### config.mk
export PLATFORM = asap7
export DESIGN_NAME = boot_sequencer
export DESIGN_NICKNAME = d
export VERILOG_FILES = /design/src/rtl/boot_pkg.sv /design/src/rtl/boot_idle_timer.sv /design/src/rtl/boot_sequencer.sv
export SDC_FILE = /design/constraint.sdc
export NUM_CORES = 1
export LEC_CHECK = 0
export ABC_AREA = 1
export BUFFER_PORTS_ARGS = -buffer_cell BUFx4_ASAP7_75t_R
export CAP_MARGIN = 40
export CORE_AREA = 1 1 11.3 6.4
export CORNER = WC
export DETAILED_ROUTE_END_ITERATION = 7
export DIE_AREA = 0 0 12.3 7.4
export PLACE_DENSITY = 0.78
export REMOVE_ABC_BUFFERS = 1
export SLEW_MARGIN = 15
export SYNTH_ARGS = -nofsm -noshare
export SYNTH_HDL_FRONTEND = slang
export SYNTH_SLANG_ARGS = --single-unit
### constraint.sdc
# times in ps, capacitances in fF
create_clock -name clk -period 450 [get_ports clk]
set_input_delay 90 -clock clk [delete_from_list [all_inputs] [get_ports clk]]
set_output_delay 90 -clock clk [all_outputs]
set_load 2 [all_outputs]
### src/rtl/boot_pkg.sv
// Shared types and constants for the boot sequencer.
package boot_pkg;

   typedef enum logic [2:0] {
      LOAD     = 3'd0,
      SEND_ACK = 3'd1,
      WAIT_TX  = 3'd2,
      RUN      = 3'd3,
      QUIESCE  = 3'd4
   } boot_state_t;

   localparam logic [7:0] ACK_BYTE_DEF = 8'h06;
   localparam logic [7:0] NAK_BYTE_DEF = 8'h15;

endpackage

### src/rtl/boot_idle_timer.sv
// Idle-cycle counter for the boot loader. It counts while enabled and
// restarts from zero on clear. It raises tc for one cycle on the
// TIMEOUT_CYC-th consecutive idle cycle.
module boot_idle_timer #(
   parameter int TIMEOUT_CYC = 1_000_000
) (
   input  logic clk,
   input  logic arst,
   input  logic en,
   input  logic clr,
   output logic tc
);

   localparam int CW = $clog2(TIMEOUT_CYC + 1);

   logic [CW-1:0] cnt_q;

   // Count idle cycles, holding at the terminal value until cleared.
   always_ff @(posedge clk or posedge arst) begin
      if (arst) begin
         cnt_q <= '0;
      end else if (clr) begin
         cnt_q <= '0;
      end else if (en && (cnt_q != CW'(TIMEOUT_CYC))) begin
         cnt_q <= cnt_q + 1'b1;
      end
   end

   assign tc = en && !clr && (cnt_q == CW'(TIMEOUT_CYC - 1));

endmodule

### src/rtl/boot_sequencer.sv
// Boot sequencer. It owns the program-memory port and the CPU reset.
// While in LOAD it steers loader writes into memory. When loading is done
// it sends an ACK or NAK byte, then releases the CPU and hands the memory
// port to instruction fetch.
// Optional build macro BOOT_TIMEOUT_EN enables an rx-idle abort during LOAD.
module boot_sequencer
   import boot_pkg::*;
#(
   parameter int         DATA_W      = 32,
   parameter int         ADDR_W      = 8,
   parameter int         MEM_BYTES   = 256,
   parameter logic [7:0] ACK_BYTE    = ACK_BYTE_DEF,
   parameter logic [7:0] NAK_BYTE    = NAK_BYTE_DEF,
   parameter int         TIMEOUT_CYC = 1_000_000
) (
   input  logic              clk,
   input  logic              arst,
   input  logic              reload_req,
   input  logic              rx_byte_vld,
   input  logic              ld_we,
   input  logic [ADDR_W-1:0] ld_addr,
   input  logic [DATA_W-1:0] ld_data,
   input  logic              ld_done,
   input  logic [ADDR_W-1:0] cpu_addr,
   input  logic              tx_done,
   output logic              mem_we,
   output logic [ADDR_W-1:0] mem_addr,
   output logic [DATA_W-1:0] mem_wdata,
   output logic              cpu_rst,
   output logic              loader_en,
   output logic              tx_start,
   output logic [7:0]        tx_data,
   output logic [ADDR_W-1:0] inst_count,
   output logic              err
);

   boot_state_t       state_q, state_d;
   logic [ADDR_W-1:0] inst_count_q;
   logic              err_q;
   logic [7:0]        tx_data_q;
   logic              cpu_rst_q;
   logic              wr_ok;
   logic              wr_bad;
   logic              timeout_tc;

   // A full word must fit, so the last legal byte address is MEM_BYTES-4.
   function automatic logic in_range(input logic [ADDR_W-1:0] a);
      return (int'(a) <= (MEM_BYTES - 4));
   endfunction

   // The instruction counter saturates instead of wrapping.
   function automatic logic [ADDR_W-1:0] sat_inc(input logic [ADDR_W-1:0] c);
      return (c == '1) ? c : c + 1'b1;
   endfunction

`ifdef BOOT_TIMEOUT_EN
   logic armed_q;

   // Arm the idle watchdog on the first received byte of a load.
   always_ff @(posedge clk or posedge arst) begin
      if (arst) begin
         armed_q <= 1'b0;
      end else if (state_q != LOAD) begin
         armed_q <= 1'b0;
      end else if (rx_byte_vld) begin
         armed_q <= 1'b1;
      end
   end

   boot_idle_timer #(
      .TIMEOUT_CYC (TIMEOUT_CYC)
   ) u_idle_timer (
      .clk  (clk),
      .arst (arst),
      .en   (armed_q),
      .clr  (rx_byte_vld || (state_q != LOAD)),
      .tc   (timeout_tc)
   );
`else
   localparam int unused_timeout_cyc = TIMEOUT_CYC;
   logic unused_rx_byte_vld;
   assign unused_rx_byte_vld = rx_byte_vld;
   assign timeout_tc         = 1'b0;
`endif

   // State register.
   always_ff @(posedge clk or posedge arst) begin
      if (arst) begin
         state_q <= LOAD;
      end else begin
         state_q <= state_d;
      end
   end

   // Next-state logic, memory-port steering and TX strobe.
   always_comb begin
      state_d   = state_q;
      mem_we    = 1'b0;
      mem_addr  = '0;
      mem_wdata = '0;
      loader_en = 1'b0;
      tx_start  = 1'b0;
      tx_data   = tx_data_q;
      wr_ok     = 1'b0;
      wr_bad    = 1'b0;
      case (state_q)
         LOAD: begin
            loader_en = 1'b1;
            mem_addr  = ld_addr;
            mem_wdata = ld_data;
            wr_ok     = ld_we && in_range(ld_addr);
            wr_bad    = ld_we && !in_range(ld_addr);
            mem_we    = wr_ok;
            if (timeout_tc || ld_done) begin
               state_d = SEND_ACK;
            end
         end
         SEND_ACK: begin
            tx_start = 1'b1;
            tx_data  = err_q ? NAK_BYTE : ACK_BYTE;
            state_d  = WAIT_TX;
         end
         WAIT_TX: begin
            if (tx_done) begin
               state_d = err_q ? LOAD : RUN;
            end
         end
         RUN: begin
            mem_addr = cpu_addr;
            if (reload_req) begin
               state_d = QUIESCE;
            end
         end
         QUIESCE: begin
            state_d = LOAD;
         end
         default: begin
            state_d = LOAD;
         end
      endcase
   end

   // Load bookkeeping, the held TX byte and the registered CPU reset.
   always_ff @(posedge clk or posedge arst) begin
      if (arst) begin
         inst_count_q <= '0;
         err_q        <= 1'b0;
         tx_data_q    <= 8'h00;
         cpu_rst_q    <= 1'b1;
      end else begin
         cpu_rst_q <= (state_d != RUN);
         if (state_q == SEND_ACK) begin
            tx_data_q <= tx_data;
         end
         if (wr_ok) begin
            inst_count_q <= sat_inc(inst_count_q);
         end
         if (wr_bad || timeout_tc) begin
            err_q <= 1'b1;
         end
         if ((state_q == WAIT_TX) && tx_done && err_q) begin
            inst_count_q <= '0;
         end
         if (state_q == QUIESCE) begin
            inst_count_q <= '0;
            err_q        <= 1'b0;
         end
      end
   end

   assign cpu_rst    = cpu_rst_q;
   assign inst_count = inst_count_q;
   assign err        = err_q;

endmodule

# ---- Word level (Yosys, flattened, before mapping)
# Index checks and enable logic that the tools add are counted.
dict set report classes {
  div 0
  reduce_logical 9
  addsub 1
  order_cmp 1
  shifts 0
  bitwise 0
  n_mul 0
  eq_ne 7
  muxes 19
}
# op count
set ops {}
lappend ops {{8-bit 2-to-1 mux} 5}
lappend ops {{32-bit 2-to-1 mux} 1}
lappend ops {{8-bit one-hot mux with 2 select lines} 1}
lappend ops {{3-bit one-hot mux with 4 select lines} 1}
lappend ops {{3-bit 2-to-1 mux} 3}
lappend ops {{8-bit by 1-bit adder with 8-bit output (second input constant)} 1}
lappend ops {{8-bit equality test (second input constant)} 1}
lappend ops {{8-bit <= comparator (second input constant)} 1}
lappend ops {{3-bit by 2-bit equality test with 1-bit output (second input constant)} 2}
lappend ops {{1-bit 2-to-1 mux} 6}
lappend ops {{5-bit 2-to-1 mux} 1}
lappend ops {{1-bit logical AND} 4}
lappend ops {{3-bit by 1-bit equality test with 1-bit output (second input constant)} 1}
lappend ops {{3-bit equality test (second input constant)} 1}
lappend ops {{3-bit logical NOT} 1}
lappend ops {{3-bit by 1-bit inequality test with 1-bit output (second input constant)} 1}
lappend ops {{3-bit by 2-bit inequality test with 1-bit output (second input constant)} 1}
lappend ops {{3-bit nonzero test} 1}
lappend ops {{2-bit 2-to-1 mux} 1}
lappend ops {{2-bit AND reduction} 1}
lappend ops {{2-bit nonzero test} 1}
lappend ops {{1-bit logical NOT} 1}
dict set report word_totals {
  latchBits 0
  memories 0
  romBits 0
  register_bits 21
  ramBits 0
  out_inout_bits 61
  inputBits 55
  wordCells 42
}

# ---- Logic depth before layout (Yosys ltp)
# Gate-level depths: netlist of run 1.
dict set report depth {
  word_depth 6
  mapped_depth 8
  depth_no_buf 8
}

# ---- Least setup slack after synthesis of run 1
# No wires, ideal clock.
dict set report synth_path {
  path_kind {flip-flop to output port}
  start {register state_q[0]}
  end {output port tx_data[0]}
  n_path_buf 1
  required_ps 360.0
  arrival_time_ps 321.4
  path_slack_ps 38.6
  path_stages_with_launch 7
  path_cell_list {DFFASRHQNx1 -> INVx1 -> AND3x1 -> BUFx2 -> AND2x2 -> INVx1 -> OAI21x1}
}
dict set report synth_via {
  elab_chain_len 2
}
# element line_no
set synth_lines {}
lappend synth_lines {{start, declared} boot_sequencer.sv:37} ;# boot_state_t state_q, state_d;
lappend synth_lines {{start signal, assigned} boot_sequencer.sv:91} ;# state_q <= state_d;
lappend synth_lines {{3-bit by 1-bit equality test with 1-bit output} boot_sequencer.sv:106} ;# case (state_q)
lappend synth_lines {{8-bit 2-to-1 mux} boot_sequencer.sv:106}
lappend synth_lines {{end, declared} boot_sequencer.sv:32} ;# output logic [7:0] tx_data,
# Every way passes these cells.

# ---- Final worst setup path of run 1
dict set report layout_path {
  start {register state_q[0]}
  end {output port mem_addr[3]}
}
dict set report layout_via {
  elab_chain_len 2
  word_cells_on_any_way 3
  classes_between {1 x eq/ne; 1 x mux; 1 x reduce/logical}
}
# element line_no
set layout_lines {}
lappend layout_lines {{3-bit by 2-bit equality test with 1-bit output / 3-bit logical NOT (equally long branches)} boot_sequencer.sv:106}
lappend layout_lines {{8-bit one-hot mux with 2 select lines *} boot_sequencer.sv:106}
lappend layout_lines {{end, declared} boot_sequencer.sv:27} ;# output logic [ADDR_W-1:0] mem_addr,
# Mark *: on every way between the ends. The rest lies on a longest branch, timed or not.

==> results of run 1 <==
layout make-up:
type,count,area [um2]
fill,263,12.4
sequential,21,7.96
inverter,19,0.991
timing repair buffer,141,15.3
tie,21,0.919
multi-input combinational,135,13.5
tap,38,1.11
clock buffer,4,0.423
final timing paths:
path | depth (start not counted) | endpoint | start | slack [ps]
max reg2reg | 9 | inst_count[4] | state_q[1] | 1
max | 5 | mem_addr[3] | state_q[0] | -16
min | 2 | state_q[1] | arst | 37
min reg2reg | 1 | tx_data_q[2] | tx_data_q[2] | 83
max in group asynchronous | 3 | tx_data_q[7] | arst | 292
min in group clk | 2 | state_q[2] | reload_req | 46
flip-flops by register name, summed over array words and instances, names as in the netlist:
signal and flops:
cpu_rst 1, tx_data_q 8, inst_count 8, err 1, state_q 3
timing repair:
item	CTS	global route
endpoints found under the hold margin	0	0
pin swaps	13	1
gates cloned	4	0
resized for setup	43	24
setup buffers	10	5
setup endpoints to repair	51	56
stage by stage:
| step | util | power, mW | setup slack [ps] |
|---|---|---|---|
| after floorplan | - | 0.206 | -90.6 |
| after global placement | 0.691 | 0.309 | 31.9 |
| after detailed placement | 0.691 | 0.312 | 26.9 |
| after CTS | 0.741 | 0.379 | -17.5 |
| after global routing | 0.764 | 0.407 | -27.1 |
| final | 0.764 | 0.394 | -16.2 |
worst register-to-register path, stage by stage (launching register included):
cell,delay [ps]
DFFASRHQNx1,126
BUFx3,49
NOR2x2,31
BUFx2,43
NAND2x1,20
OAI21x1,42
INVx3,25
OAI21x1,35
NAND2x1,30
NAND2x1,24
cells by family (layout without fill, tap and decap cells):
group | after synthesis | in the layout | synth area share
compound gates | 26 | 26 | 0.129
xor+xnor | 4 | 4 | 0.0275
buf+inv | 36 | 164 | 0.0949
flops | 21 | 21 | 0.341
other cells | 1 | 21 | 0.00187
simple gates | 105 | 105 | 0.406
Yosys cell counts, drive strengths merged:
master and instances:
AND2 37, AND3 6, AND4 1, AO21 1, AO221 1, AO32 8
AOI21 6, BUF 17, DFFASRHQN 21, INV 19, NAND2 33, NAND3 1
NOR2 24, NOR3 2, OA21 2, OAI21 8, OR3 1, TIEHI 1
XNOR2 1, XOR2 3
per-layer routing:
metal / up-vias / routed length, um
M4: 65 / 104
M3: 176 / 290
M5: 2 / 56
M2: 1125 / 199
M7: - / 0
M6: 0 / 0
M1: 872 / -
report_power, final:
part           total (mW)  switching (mW)  internal (mW)
clock              0.0267          0.0140         0.0127
combinational       0.307           0.133          0.173
sequential         0.0603          0.0103         0.0500
==> results.tsv, run 1 <==
stage	metric	value	unit
placed_design	place_hpwl	532	um
synthesis	synth_area_leader_cell	DFFASRHQNx1	
drt	via_count	2240	
synthesis	yosysWarnings	1	
critical_path	path_cells	BUFx3 > AND3x4 > BUFx6f > AO32x1 > BUFx6f	
sta	min_period	466	ps
floorplan	die_h	7.40	um
finish	final_cells	379	
sta	rsz0062_at_grt	true	
synthesis	yosys_register_bits	21	
placed_design	dp.cells	356	
finish	mostFrequentLayoutCells	BUFx4, AND2x2, NAND2x1, NOR2x1	
synthesis	synth_area	23.3	um2
floorplan	coreArea	52.6	um2
outcome	violations	negative setup slack	
sta	tightest_slew	111	ps
clock_tree	clock_path_buffers	2	
finish	final_layout_size_suffix_gt1_frac	0.578	
clock_tree	clkSlewWorstSetupHoldPaths	58	ps
placed_design	globalplace.congestion	0.586	
floorplan	die_w	12.3	um
clock_tree	cts.sinks	21	
drt	drc_errors	0	
power_and_ir_drop	peakVddDrop	4210	uV
global_route	grt_pass1_vias	2322	
finish	fin_area	40.2	um2
critical_path	path_max_fanout	5	
sta	setup_viol_count_final	38	
drt	drt-total-wl	651	um
clock_tree	cts_buffers	3	
sta	tns	-476	ps
sta	worst_hold_slack	37.4	ps
clock_tree	root_buffer	BUFx2	
floorplan	die_area	91.0	um2
clock_tree	cts-htree-levels	1	
power_and_ir_drop	leakagePower	607	nW
critical_path	cp.arrival	376	ps
sta	hold_viol	0	
clock_tree	hold_buffers	0	
global_route	grt_max_degree	22	
global_route	grt_pass1_wl	1030	um
placed_design	io_buffers	114	
critical_path	crit_top_cell	BUFx6f	
min_path	hold_path_class	input pin to async pin	
sta	finClkSkew	6.64	ps
drt	viasPerCell	5.91	
floorplan	start_util	0.443	
finish	diodes	0	
sta	slew_headroom	0.653	
global_route	busiest_layer	M3	
drt	drtIter0Drc	50	
global_route	use_m3	0.181	
power_and_ir_drop	power_density	9800	nW/um2
critical_path	crit_path_top_delay_cell	DFFASRHQNx1	
drt	post_drt_wl_per_cell	1.72	um
synthesis	ys_types	24	
outcome	status	finished with violations	
drt	antenna_left	0	
critical_path	worstPathRequired	360	ps
global_route	gr-usage-all-layers	0.0901	
critical_path	path_delay_family	flip-flops	
critical_path	cp_num_buf_inv	3	
sta	period_share	1.04	
critical_path	crit_path_end_kind	primary output	
placed_design	place_area	36.4	um2
synthesis	yosysTopAreaCellShare	0.341	
critical_path	startpoint_type	flop	
global_route	grt-ovfl-total	0	
sta	drv_slew	0	
global_route	use_m4	0.0723	
synthesis	synthCells	193	
critical_path	critPathKind	flop to primary output	
synthesis	seq_area_frac_synth	0.341	
finish	layout.nets	397	
sta	worst_slack	-16.2	ps
finish	syn_to_final_growth	72.3	%
floorplan	io_pins	116	
synthesis	yosys-top-cells-area	DFFASRHQNx1, AND2x2, NAND2x1	
job	maxCapViolCount	0	
clock_tree	worstSkewPairLatency	72	ps
critical_path	max_stage_delay	106	ps
clock_tree	cts_tree	built	
global_route	use_m2	0.146	
finish	final_common_cell	BUFx4	
floorplan	fp-row-count	19	
drt	drtPass1Iterations	2	
sta	fmax	2150	MHz
synthesis	avgSynthCellArea	0.121	um2
No activity file was read; power rests on OpenSTA's default activity.
==> run 2: changes to the inputs <==
- CORE_AREA: 1 1 11.3 6.4 -> 1 1 11 6.3
- DIE_AREA: 0 0 12.3 7.4 -> 0 0 12 7.3
- PLACE_DENSITY: 0.78 -> 0.81
- clock period: 450 -> 600 ps (I/O delays scaled with it)
==> run 2 against run 1 <==
  * Total power is 38% lower
  * Critical path type unchanged
  * The run now ends clean
  * Sequential power is 21% lower
  * Clock-buffer cell count is 1 lower
  * Final cell count is 5.3% lower
  * First-iteration DRC count is 2.0% higher
==> results.tsv, run 2 (same netlist as run 1, synthesis figures left out) <==
stage	metric	value	unit
sta	fmax	1750	MHz
sta	rsz0062_at_grt	false	
sta	finClkSkew	7.73	ps
placed_design	place_hpwl	551	um
global_route	gr-usage-all-layers	0.0907	
finish	final_layout_size_suffix_gt1_frac	0.539	
critical_path	path_max_fanout	15	
drt	drc_errors	0	
sta	tns	0	ps
critical_path	worstPathRequired	480	ps
sta	period_share	0.955	
outcome	status	completed	
sta	hold_viol	0	
critical_path	startpoint_type	flop	
clock_tree	root_buffer	BUFx2	
min_path	hold_path_class	input pin to async pin	
sta	min_period	573	ps
floorplan	die_h	7.30	um
drt	viasPerCell	5.94	
floorplan	die_w	12	um
finish	final_common_cell	BUFx4	
placed_design	globalplace.congestion	0.522	
clock_tree	cts_setup_buffers	0	
floorplan	io_pins	116	
global_route	grt_pass1_vias	2183	
drt	antenna_left	0	
finish	seq_area	7.96	um2
global_route	use_m4	0.0462	
global_route	use_m3	0.162	
critical_path	cp.arrival	453	ps
global_route	grt-ovfl-total	0	
clock_tree	cts_buffers	3	
global_route	grt_pass1_wl	1030	um
clock_tree	worstSkewPairLatency	72	ps
drt	drt-total-wl	627	um
power_and_ir_drop	power_density	6740	nW/um2
sta	setup_viol_count_final	0	
critical_path	crit_path_end_kind	primary output	
global_route	busiest_layer	M2	
clock_tree	cts.sinks	21	
placed_design	io_buffers	114	
drt	post_drt_wl_per_cell	1.75	um
floorplan	fp-row-count	19	
drt	drtIter0Drc	51	
clock_tree	hold_buffers	0	
clock_tree	cts_resized	0	
floorplan	start_util	0.458	
floorplan	die_area	87.6	um2
global_route	grt_max_degree	23	
floorplan	coreArea	51.0	um2
sta	slew_headroom	0.510	
drt	via_count	2131	
clock_tree	clkSlewWorstSetupHoldPaths	61	ps
critical_path	r2r_slack	133	ps
job	maxCapViolCount	0	
power_and_ir_drop	peakVddDrop	3190	uV
finish	syn_to_final_growth	56.3	%
power_and_ir_drop	power	0.246	mW
finish	diodes	0	
finish	mostFrequentLayoutCells	BUFx4, AND2x2, NAND2x1, NOR2x1	
finish	layout.nets	377	
clock_tree	cts-htree-levels	1	
clock_tree	cts_tree	built	
critical_path	critPathKind	flop to primary output	
finish	nFillCells	286	
global_route	use_m2	0.190	
sta	tightest_slew	157	ps
finish	multi_input_area	13.1	um2
power_and_ir_drop	leakagePower	509	nW
clock_tree	clock_path_buffers	2	
drt	drtPass1Iterations	3	
sta	drv_slew	0	
run 2: changes by cell type in the layout (fill, tap and decap cells not counted), moves of 2 or more:
cell,previous run,this run
BUFx12f,3,0
BUFx4f,7,0
AND3x1,4,6
AND2x2,35,37
AND2x4,2,0
BUFx6f,20,0
BUFx4,92,114
INVx1,13,15
BUFx3,3,1
BUFx2,19,9
AND3x4,2,0
run 2: power by group:
group	total, mW	internal (mW)	switching, mW
registers	0.0477	0.0375	0.0101
logic	0.183	0.0966	0.0858
clock network	0.0153	0.00477	0.0105
run 2: area by class of cell:
| cell class | count | share of cell area |
|---|---|---|
| tap | 38 | 0.0304 |
| multi-input combinational | 135 | 0.360 |
| inverter | 19 | 0.0248 |
| timing repair buffer | 121 | 0.333 |
| clock buffer | 3 | 0.00600 |
| sequential | 21 | 0.218 |
| clock inverter | 1 | 0.00240 |
| tie | 21 | 0.0252 |
run 2: through the flow:
step	worst slack [ps]	hold WS, ps	instance area, um2	utilization	std cells
floorplan	29.4	81.8	22.9	-	196
global placement	121	86.3	36.0	0.707	353
detailed placement	114	84.8	36.0	0.707	353
CTS	18.2	67.8	36.3	0.713	357
global route	3.00	64.9	36.5	0.716	359
finish	27.1	68.2	36.5	0.716	359
run 2: worst paths after layout:
path,from,end,depth (start not counted)
hold / removal,arst,tx_data_q[6],2
min in group clk,reload_req,state_q[2],2
setup reg to reg,state_q[1],inst_count[6],7
hold reg to reg,tx_data_q[2],tx_data_q[2],1
setup / recovery,state_q[0],tx_data[2],6
max in group asynchronous,arst,inst_count[0],3
run 2: per-layer routing:
layer  vias up  routed length, um
M1         832                  -
M2        1039                223
M3         167                267
M4          93                 71
M5           0                 65
M6           0                  0
M7           -                  0
run 2: critical path, cell delays in order (launching register included):
cell and delay [ps]:
DFFASRHQNx1 125, INVx1 31, AND3x1 47, BUFx3 59
INVx1 50, NAND2x1 25, BUFx4 41
==> run 3: changes to the inputs <==
--- a/config.mk
+++ b/config.mk
@@ -14,5 +14,7 @@
 export DIE_AREA = 0 0 12 7.3
 export PLACE_DENSITY = 0.81
+export RECOVER_POWER = 25
 export REMOVE_ABC_BUFFERS = 1
+export SETUP_SLACK_MARGIN = 2.0
 export SLEW_MARGIN = 15
 export SYNTH_ARGS = -nofsm -noshare
==> constraint.sdc (replaced) <==
# times in ps, capacitances in fF
create_clock -name clk -period 600 [get_ports clk]
set_input_delay 90 -clock clk [delete_from_list [all_inputs] [get_ports clk]]
set_output_delay 90 -clock clk [all_outputs]
set_load 2 [all_outputs]
==> run 3 against run 2 <==
  * Critical path type unchanged
  * Die area is the same
  * Critical path depth shrank 1
  * Global-route usage fell by 0.31 points
  * Clock skew about the same
==> results.tsv, run 3 (same netlist as run 1, synthesis figures left out) <==
stage	metric	value	unit
power_and_ir_drop	peakVddDrop	3270	uV
critical_path	crit_path_end_kind	primary output	
clock_tree	clkSlewWorstSetupHoldPaths	63	ps
floorplan	coreArea	51.0	um2
critical_path	max_stage_delay	129	ps
drt	via_count	2127	
drt	detailroute.wirelength.m4	75	um
drt	drc_errors	0	
clock_tree	cts.sinks	21	
clock_tree	cts_setup_buffers	0	
sta	setup_viol_count_final	0	
finish	mostFrequentLayoutCells	BUFx4, AND2x2, NAND2x1, NOR2x1	
sta	worst_slack	53.2	ps
sta	slew_headroom	0.506	
power_and_ir_drop	power_density	6700	nW/um2
job	maxCapViolCount	0	
critical_path	worstPathRequired	510	ps
global_route	grt_pass1_wl	971	um
critical_path	crit_path_top_delay_cell	DFFASRHQNx1	
drt	drtPass1Iterations	3	
power_and_ir_drop	switching_share	0.433	
outcome	status	completed	
power_and_ir_drop	seq_power_share	0.195	
placed_design	globalplace.congestion	0.522	
sta	drv_slew	0	
global_route	gr-usage-all-layers	0.0876	
sta	tightest_slew	158	ps
sta	hold_viol	0	
sta	finClkSkew	7.69	ps
placed_design	io_buffers	114	
global_route	grt_pass1_vias	2133	
global_route	grt-ovfl-total	0	
critical_path	path_cells	INVx1 > AND3x1 > BUFx2 > NOR2x1 > BUFx4	
clock_tree	cts_buffers	3	
clock_tree	cts_tree	built	
critical_path	startpoint_type	flop	
clock_tree	clock_path_buffers	2	
finish	syn_to_final_growth	55.1	%
drt	viasPerCell	5.97	
min_path	hold_path_class	input pin to flop	
critical_path	path_max_fanout	12	
floorplan	fp-row-count	19	
floorplan	die_h	7.30	um
floorplan	io_pins	116	
placed_design	place_hpwl	545	um
finish	diodes	0	
clock_tree	cts-htree-levels	1	
power_and_ir_drop	clkPwrFrac	0.064	
drt	drt-total-wl	615	um
finish	fin_util	0.710	
critical_path	cp_num_buf_inv	3	
drt	drtIter0Drc	43	
sta	period_share	0.911	
floorplan	die_area	87.6	um2
power_and_ir_drop	p_switching	0.105	mW
critical_path	critPathKind	flop to primary output	
power_and_ir_drop	pwr-share-comb	0.740	
drt	wl_m2	212	um
sta	min_period	547	ps
finish	layout.nets	374	
finish	final_layout_size_suffix_gt1_frac	0.531	
sta	fmax	1830	MHz
clock_tree	worstSkewPairLatency	73	ps
drt	antenna_left	0	
clock_tree	hold_buffers	0	
sta	rsz0062_at_grt	false	
power_and_ir_drop	p_int	0.137	mW
placed_design	preCtsSetupSlack	140	ps
critical_path	path_delay_family	buffers and inverters	
critical_path	cp.arrival	457	ps
clock_tree	root_buffer	BUFx2	
global_route	grt_max_degree	42	
drt	m3WireLength	252	um
sta	tns	0	ps
finish	final_common_cell	BUFx4	
clock_tree	cts_resized	0	
floorplan	start_util	0.458	
power_and_ir_drop	leakagePower	505	nW
drt	post_drt_wl_per_cell	1.73	um
floorplan	die_w	12	um
-- run 3: worst paths after layout --
check,start,to,slack (ps),cells after the start
worst max-delay path,state_q[0],tx_data[5],53,5
worst min-delay path,reload_req,state_q[2],41,2
worst max register to register,state_q[1],inst_count[1],104,7
worst min register to register,tx_data_q[2],tx_data_q[2],85,1
max in group asynchronous,arst,cpu_rst,449,3
min in group asynchronous,arst,tx_data_q[6],73,3
-- run 3: through the flow --
step / hold WS (ps) / cells / power [mW] / instance area, um2
2_1_floorplan: 81.8 / 196 / 0.155 / 22.9
3_3_place_gp: 85.1 / 352 / 0.228 / 36.0
3_5_place_dp: 86.2 / 352 / 0.230 / 36.0
4_1_cts: 40.4 / 356 / 0.245 / 36.3
5_1_grt: 35.7 / 356 / 0.253 / 36.2
6_report: 41.4 / 356 / 0.243 / 36.2
-- run 3: per-layer routing --
metal,GRT usage,share of wire,up-vias
M5,0.0607,0.12,0
M4,0.0538,0.12,94
M7,0,0,-
M1,-,-,826
M6,0,0,0
M3,0.148,0.41,173
M2,0.176,0.34,1034
-- run 3: layout make-up --
type                    instances  area, um2
inverters                      19      0.904
fillers                       325       14.8
flip-flops and latches         21       7.96
clock inverters                 1     0.0875
clock buffers                   3      0.219
tie cells                      21      0.919
repair buffers                118       11.9
multi-input cells             135       13.1
well taps                      38       1.11
-- run 3: power by group through the flow --
stage,Clock (mW),Combinational [mW],Sequential [mW]
final,0.0156,0.180,0.0474
after floorplan,0,0.107,0.0473
after detailed placement,0,0.181,0.0485
after CTS,0.0158,0.182,0.0478
after global placement,0,0.180,0.0485
after global routing,0.0170,0.187,0.0483
